[src/rtl/async_fifo_pkg.sv]
// Shared constants and helper functions for the async FIFO pointer-crossing logic.
package async_fifo_pkg;

    // Which side of the FIFO a receiver instance sits on.
    localparam int SIDE_RD = 0;
    localparam int SIDE_WR = 1;

    // FIFO depth addressed by a pointer of the given width (the MSB is the wrap bit).
    function automatic int ptr_depth(input int bits);
        return 1 << (bits - 1);
    endfunction

    // Number of set bits in a vector.
    // Narrower vectors are zero-extended by the caller.
    function automatic int popcount(input logic [31:0] value);
        int count;
        count = 0;
        for (int i = 0; i < 32; i++) begin
            count += int'(value[i]);
        end
        return count;
    endfunction

endpackage

[src/rtl/async_fifo_gcodetobin.sv]
// Combinational gray-to-binary decoder.
// This is the inverse of the binary-to-gray converter used by the pointer counters.
module async_fifo_gcodetobin #(
    parameter int SIGNAL_WIDTH = 4
) (
    input  logic [SIGNAL_WIDTH-1:0] greycode,
    output logic [SIGNAL_WIDTH-1:0] binary
);

    // Each binary bit is the XOR of all gray bits at or above its position.
    for (genvar gi = 0; gi < SIGNAL_WIDTH; gi++) begin : gen_bit
        assign binary[gi] = ^greycode[SIGNAL_WIDTH-1:gi];
    end

endmodule

[src/rtl/async_fifo_gcode_receiver.sv]
// Receiving end of the gray-code pointer crossing for one clock domain of the async FIFO.
// It synchronises the remote gray pointer and compares it with the next local pointer.
// From that comparison it produces a registered empty/full flag, a registered occupancy
// level and a sticky flag that is set when the remote pointer makes an illegal multi-bit step.
module async_fifo_gcode_receiver
    import async_fifo_pkg::*;
#(
    parameter int COUNTER_BITS = 4,
    parameter int SYNC_STAGES  = 2,   // legal range 2..4
    parameter int SIDE         = SIDE_RD
) (
    input  logic                    clk,
    input  logic                    reset,
    input  logic [COUNTER_BITS-1:0] remote_gcode_ptr,
    input  logic [COUNTER_BITS-1:0] local_gcode_ptr_next,
    output logic                    status_flag,
    output logic [COUNTER_BITS-1:0] level,
    output logic [COUNTER_BITS-1:0] remote_bin_sync,
    output logic                    gray_err
);

    localparam int DEPTH       = ptr_depth(COUNTER_BITS);
    // rsync and prev_rsync both carry live data only after this many edges out of reset.
    localparam int WARM_CYCLES = SYNC_STAGES + 1;
    localparam int WARM_BITS   = $clog2(WARM_CYCLES + 1);
    // Full means the local pointer is one lap ahead.
    // In gray code that inverts the top two bits of the remote pointer.
    localparam logic [COUNTER_BITS-1:0] FULL_MASK = COUNTER_BITS'(3) << (COUNTER_BITS - 2);
    // Empty on the read side and not-full on the write side.
    localparam logic FLAG_RESET = (SIDE == SIDE_RD);

    logic [COUNTER_BITS-1:0] sync_reg [SYNC_STAGES];
    logic [COUNTER_BITS-1:0] rsync;
    logic [COUNTER_BITS-1:0] prev_rsync_reg;
    logic [COUNTER_BITS-1:0] remote_bin;
    logic [COUNTER_BITS-1:0] local_bin_next;
    logic [COUNTER_BITS-1:0] level_reg;
    logic [COUNTER_BITS-1:0] level_next;
    logic [COUNTER_BITS-1:0] remote_bin_sync_reg;
    logic                    status_flag_reg;
    logic                    status_flag_next;
    logic                    gray_err_reg;
    logic                    gray_err_next;
    logic [WARM_BITS-1:0]    warm_reg;
    logic                    warm_done;
    logic                    multi_bit_step;

    // Synchroniser chain.
    // Stage 0 samples the asynchronous pointer directly, with no logic in front of it.
    always_ff @(posedge clk) begin
        if (reset) begin
            for (int i = 0; i < SYNC_STAGES; i++) begin
                sync_reg[i] <= '0;
            end
        end else begin
            sync_reg[0] <= remote_gcode_ptr;
            for (int i = 1; i < SYNC_STAGES; i++) begin
                sync_reg[i] <= sync_reg[i-1];
            end
        end
    end

    assign rsync = sync_reg[SYNC_STAGES-1];

    async_fifo_gcodetobin #(
        .SIGNAL_WIDTH(COUNTER_BITS)
    ) u_remote_dec (
        .greycode(rsync),
        .binary  (remote_bin)
    );

    async_fifo_gcodetobin #(
        .SIGNAL_WIDTH(COUNTER_BITS)
    ) u_local_dec (
        .greycode(local_gcode_ptr_next),
        .binary  (local_bin_next)
    );

    // Next flag and level, compared against the next local pointer.
    // This means the local side adds no extra cycle of lag.
    always_comb begin
        status_flag_next = 1'b0;
        level_next       = '0;
        if (SIDE == SIDE_WR) begin
            status_flag_next = (local_gcode_ptr_next == (rsync ^ FULL_MASK));
            level_next       = local_bin_next - remote_bin;
        end else begin
            status_flag_next = (local_gcode_ptr_next == rsync);
            level_next       = remote_bin - local_bin_next;
        end
    end

    // The multi-bit step check is masked until the synchroniser and prev_rsync hold live data.
    assign warm_done      = (warm_reg == WARM_BITS'(WARM_CYCLES));
    assign multi_bit_step = (popcount(32'(rsync ^ prev_rsync_reg)) > 1);
    assign gray_err_next  = gray_err_reg | (warm_done & multi_bit_step);

    // Output registers, the warm-up counter and the previous-rsync copy.
    always_ff @(posedge clk) begin
        if (reset) begin
            prev_rsync_reg      <= '0;
            status_flag_reg     <= FLAG_RESET;
            level_reg           <= '0;
            remote_bin_sync_reg <= '0;
            gray_err_reg        <= 1'b0;
            warm_reg            <= '0;
        end else begin
            prev_rsync_reg      <= rsync;
            status_flag_reg     <= status_flag_next;
            level_reg           <= level_next;
            remote_bin_sync_reg <= remote_bin;
            gray_err_reg        <= gray_err_next;
            if (!warm_done) begin
                warm_reg <= warm_reg + 1'b1;
            end
        end
    end

    assign status_flag     = status_flag_reg;
    assign level           = level_reg;
    assign remote_bin_sync = remote_bin_sync_reg;
    assign gray_err        = gray_err_reg;

`ifdef ASSERT_ON
    // Occupancy can never exceed the FIFO depth.
    a_level_range : assert property (@(posedge clk) disable iff (reset)
        int'(level_reg) <= DEPTH);

    if (SIDE == SIDE_RD) begin : gen_rd_chk
        // Empty flag and zero occupancy are derived from the same pointer pair.
        a_empty_level : assert property (@(posedge clk) disable iff (reset)
            status_flag_reg == (level_reg == '0));
    end else begin : gen_wr_chk
        // Full flag and full occupancy are derived from the same pointer pair.
        a_full_level : assert property (@(posedge clk) disable iff (reset)
            status_flag_reg == (level_reg == COUNTER_BITS'(DEPTH)));
    end
`endif

endmodule

[config.mk]
export PLATFORM = ihp-sg13g2
export DESIGN_NAME = async_fifo_gcode_receiver
export DESIGN_NICKNAME = d
export VERILOG_FILES = /design/src/rtl/async_fifo_pkg.sv /design/src/rtl/async_fifo_gcodetobin.sv /design/src/rtl/async_fifo_gcode_receiver.sv
export SDC_FILE = /design/constraint.sdc
export NUM_CORES = 1
export LEC_CHECK = 0
export BUFFER_PORTS_ARGS = -buffer_cell sg13g2_buf_2
export CAP_MARGIN = 5
export CORE_AREA = 20 20 83 86
export CTS_BUF_LIST = sg13g2_buf_2
export DETAILED_ROUTE_END_ITERATION = 7
export DIE_AREA = 0 0 103 106
export MAX_ROUTING_LAYER = Metal4
export PLACE_DENSITY_LB_ADDON = 0.3
export SYNTH_ARGS = -nofsm -noshare
export SYNTH_HDL_FRONTEND = slang
export SYNTH_SLANG_ARGS = --single-unit
[constraint.sdc]
create_clock -name clk -period 1.3 [get_ports clk]
set_input_delay 0 -clock clk [delete_from_list [all_inputs] [get_ports clk]]
set_output_delay 0 -clock clk [all_outputs]
set_load 0.005 [all_outputs]
# After elaboration in Yosys (flattened, before gate mapping)
# Memories as Yosys holds them, arrays and structs flattened.
# Index checks and enable logic that the tools add are counted.
# op_classes
reduce_logical,6
n_eq_ne,2
n_mux,5
magnitude_cmp,1
n_bitwise,5
addsub,33
# op_table
operator,count
$add A31 B1 Y32 const B,1
$gt A32 B2 Y1 const B,1
$add A30 B1 Y31 const B,1
$add A29 B1 Y30 const B,1
$add A28 B1 Y29 const B,1
$add A27 B1 Y28 const B,1
$add A26 B1 Y27 const B,1
$add A25 B1 Y26 const B,1
$add A24 B1 Y25 const B,1
$add A23 B1 Y24 const B,1
$add A22 B1 Y23 const B,1
$add A21 B1 Y22 const B,1
$add A20 B1 Y21 const B,1
$add A19 B1 Y20 const B,1
$add A18 B1 Y19 const B,1
$add A17 B1 Y18 const B,1
$add A16 B1 Y17 const B,1
$add A15 B1 Y16 const B,1
$add A14 B1 Y15 const B,1
$add A13 B1 Y14 const B,1
$add A12 B1 Y13 const B,1
$add A11 B1 Y12 const B,1
$add A10 B1 Y11 const B,1
$add A9 B1 Y10 const B,1
other kinds (20),28
# word_totals
input_bits,10
ff_bits,16
mem_count,1
out_inout_bits,10
wordCells,59
ram_bits,8
# mem_list
name,words,word_bits,read_ports,rd_ports_with_merged_regs,wr,line_no,rtl
sync_reg,2,4,2,0,2,async_fifo_gcode_receiver.sv:32,logic [COUNTER_BITS-1:0] sync_reg [SYNC_STAGES];

# Depth between registers and ports, before layout
# depth
depth_word,35
mapped_depth,5

# Hierarchy
# Synthesis repeated with hierarchy kept, for this count alone.
# hier_totals
cells_unflattened,102
hier_area_um2,1977.7
# modules_own_cells
module,area_per_inst_um2,cells_per_inst,n_inst
async_fifo_gcode_receiver,1847.1,92,1
async_fifo_gcodetobin,65.3,5,2

# Worst setup path after synthesis
# No wires, ideal clock.
# synth_timing
kind,register to register
startpoint,mem sync_reg[1][2] (netlist: sync_reg[0][6])
endpoint,reg level_reg[3] (netlist: level[3])
n_path_buf,0
stages_incl_launch_ff,6
required_time_ns,1.176
setup_slack_ns,0.162
arrival_ns,1.014
cell_sequence,dfrbpq_1 xnor2_1 xnor2_1 a21o_2 a22oi_1 or4_1
# synth_lines
element,line_no,rtl
"start, declared",async_fifo_gcode_receiver.sv:32,
"end signal, assigned",async_fifo_gcode_receiver.sv:110,level_reg <= level_next;
"end, declared",async_fifo_gcode_receiver.sv:37,logic [COUNTER_BITS-1:0] level_reg;

==> results.md <==
- Die area: 10,900 sq um
- Final slew viol count: 0
- Combinational fraction of design power: 0.117
- Core area: 3770 sq um
- WL Metal2: 1.73 mm
- Outcome: completed
- Sequential share of power: 0.726
- Hold/Removal Path Class: input port to flop
- Unrepaired setup endpoints after global routing: no
- Initial antenna violation count: 0
- Worst setup margin: 0.168 ns
- Fmax achieved: 883 MHz
- Placed Area: 2310 sq um
- Metal4 WL: 26 um
- Clk root buf: buf_2
- Num ports: 20
- Die W: 103 um
- Worst-case clock skew: 0.00913 ns
- TritonRoute pass-1 iters: 4
- Max-capacitance violation count: 0
- Area contributors post-synth: dfrbpq_1, nor2b_1, xor2_1, xnor2_1, nor2_1
- Yosys top cell area share: 0.572
- Dpl cells: 148
- Clk Latency, worst-skew pair: 0.20 ns
- VDD IR max: 3730 uV
- Pint: 0.00117 W
- Pre-CTS setup slack: 0.175 ns
- Count of cell types in the netlist: 22
- WP data arrival: 1.21 ns
- Synth-to-layout area growth: 23.9%
- Total Routing Usage GR: 0.0579
- Max reg flops: 8
- Critical path required time: 1.38 ns
- TritonCTS buffer count: 5
- CP endpoint kind: flop
- ANT nets after route: 0
- Tap cells: 0
- First-pass GRT wire length: 4.98 mm
- Die Y: 106 um
- Seq/Total Area, Yosys: 0.572
- CTS tree: done
- Ant diodes: 0
- PostCTS Resize Cnt: 0
- Endpoints failing hold: 0
- Row count: 16
- Cell Count, Final, Fillers Out: 159
- Drc violations: 0
- Final Instance Area: 2440 sq um
- Max-fanout violation count: 0
- Endpoints failing setup: 0
- WL/cell: 18.0 um
- Post-synthesis register bit count: 23
- Largest net degree at the start of global routing: 9
- Synth Area per Inst: 18.6 sq um
- Crit Path Category: flop to flop
- Iter 0 DRT Violations: 33
- Metal3 WL: 1.11 mm
- Starting Density: 0.522
- Switch share: 0.163
- Port bufs: 19
- Via-per-instance ratio: 4.87
- NetSw: 0.000228 W
- Period utilization: 0.871
- Clock transition at the registers of the reported paths: 0.07 ns
- Slew HR: 0.925
- Clock network power share: 0.157
- # clock sinks: 23
- H-tree depth: 2
- Vias: 775
- Netlist Area Pre-Place: 1970 sq um
- Nets: 170
- DRT Wirelength: 2.87 mm
- CTS Buffer Depth: 2
- Setup TNS: 0 ns
- Routability-driven placement congestion ratio: 0.596
- Share of layout cells above drive strength 1: 0.170
- Power Density: 572 nW/um^2
- Tightest Pin Transition: 0.187 ns
- Cells after Synth: 106
- Hold Worst Slack: 0.0998 ns
- CP startpoint kind: flop
- Synth Warn #: 1
- CP max FO: 5
- P_leak: 93.6 nW
- Minimum clock period: 1.13 ns
- Vias in the first global route: 873
- Largest area contributor in the netlist: dfrbpq_1
- Post-detail-place hpwl: 2.31 mm
- Grt ovf: 0
==> worst paths after layout <==
path | endpoint | cells past startpoint | from | slack, ns
max | level[0]$_SDFF_PP0_ | 6 | sync_reg[0][7]$_SDFF_PP0_ | 0.17
max reg2reg | level[0]$_SDFF_PP0_ | 6 | sync_reg[0][7]$_SDFF_PP0_ | 0.17
min reg2reg | sync_reg[0][4]$_SDFF_PP0_ | 1 | sync_reg[0][0]$_SDFF_PP0_ | 0.27
min | level[0]$_SDFF_PP0_ | 4 | local_gcode_ptr_next[0] | 0.1
==> layer usage <==
metal,global-route usage,vias to the layer above,part of all wire
Metal2,0.116,319,0.61
Metal4,0,0,0.0091
Metal3,0.0576,9,0.39
Metal1,-,447,-
Metal5,-,-,0
==> placed cells by master (no fill, tap or decap), types with 2 or more instances in the layout <==
| master | Yosys | final |
|---|---|---|
| buf_2 | 0 | 24 |
| nand3_1 | 3 | 3 |
| nand2_1 | 10 | 10 |
| dfrbpq_1 | 23 | 23 |
| dlygate4sd3_1 | 0 | 5 |
| a22oi_1 | 2 | 2 |
| nor2_1 | 11 | 11 |
| tiehi | 1 | 23 |
| buf_1 | 4 | 5 |
| nand2b_1 | 2 | 2 |
| xor2_1 | 9 | 9 |
| nor2b_1 | 16 | 16 |
| xnor2_1 | 7 | 7 |
| a221oi_1 | 3 | 3 |
| mux2_2 | 2 | 2 |
| a21oi_1 | 4 | 4 |
| inv_1 | 2 | 3 |
==> cells in the mapped netlist <==
cell	n
a22oi_1	2
xor2_1	9
nor3_1	1
nand2_1	10
xnor2_1	7
nand2b_1	2
mux2_2	2
dfrbpq_1	23
a221oi_1	3
nor4_1	1
a21o_1	1
a21oi_1	4
or2_1	1
buf_1	4
nand3_1	3
a21o_2	1
and2_1	1
tiehi	1
or4_1	1
inv_1	2
nor2b_1	16
nor2_1	11
==> layout make-up <==
class                      count  area [sq um]
clock buffer                   5          45.4
clock inverter                 1          5.44
fill                         205          1330
inverter                       2          10.9
multi-input combinational     76           797
sequential                    23          1130
tie                           23           167
timing repair buffer          29           290
==> what timing repair did <==
item / 4_1_cts / 5_1_grt
setup buffers: 0 / 0
hold endpoints to repair: 5 / 0
setup endpoints to repair: 0 / 0
hold buffers: 5 / 0
==> logic make-up after synthesis <==
kind of cell,share of synthesized area
flops,0.572
mux,0.0203
compound gates,0.0653
buf+inv,0.0203
xor+xnor,0.118
simple gates,0.201
other cells,0.00368
==> worst max-delay path, stage by stage (launching register included) <==
cell and delay [ns]:
dfrbpq_1 0.26, xnor2_1 0.13, xnor2_1 0.19, buf_1 0.14, xnor2_1 0.13, xnor2_1 0.12, nor2_1 0.04
==> per-stage QoR <==
step	total power, W	util
4_1_cts	0.00141	0.647
3_5_place_dp	0.00119	0.612
5_1_grt	0.00145	0.647
2_1_floorplan	0.00113	-
3_3_place_gp	0.00118	0.612
6_report	0.00140	0.647
==> power groups by stage <==
stage                     clock network [W]  registers, W  logic, W
after global placement                    0       0.00103  0.000152
after floorplan                           0       0.00103  0.000101
after detailed placement                  0       0.00103  0.000155
after global routing               0.000247       0.00102  0.000185
final                              0.000219       0.00102  0.000164
after CTS                          0.000228       0.00101  0.000165
(Power assumes the default switching activity.)
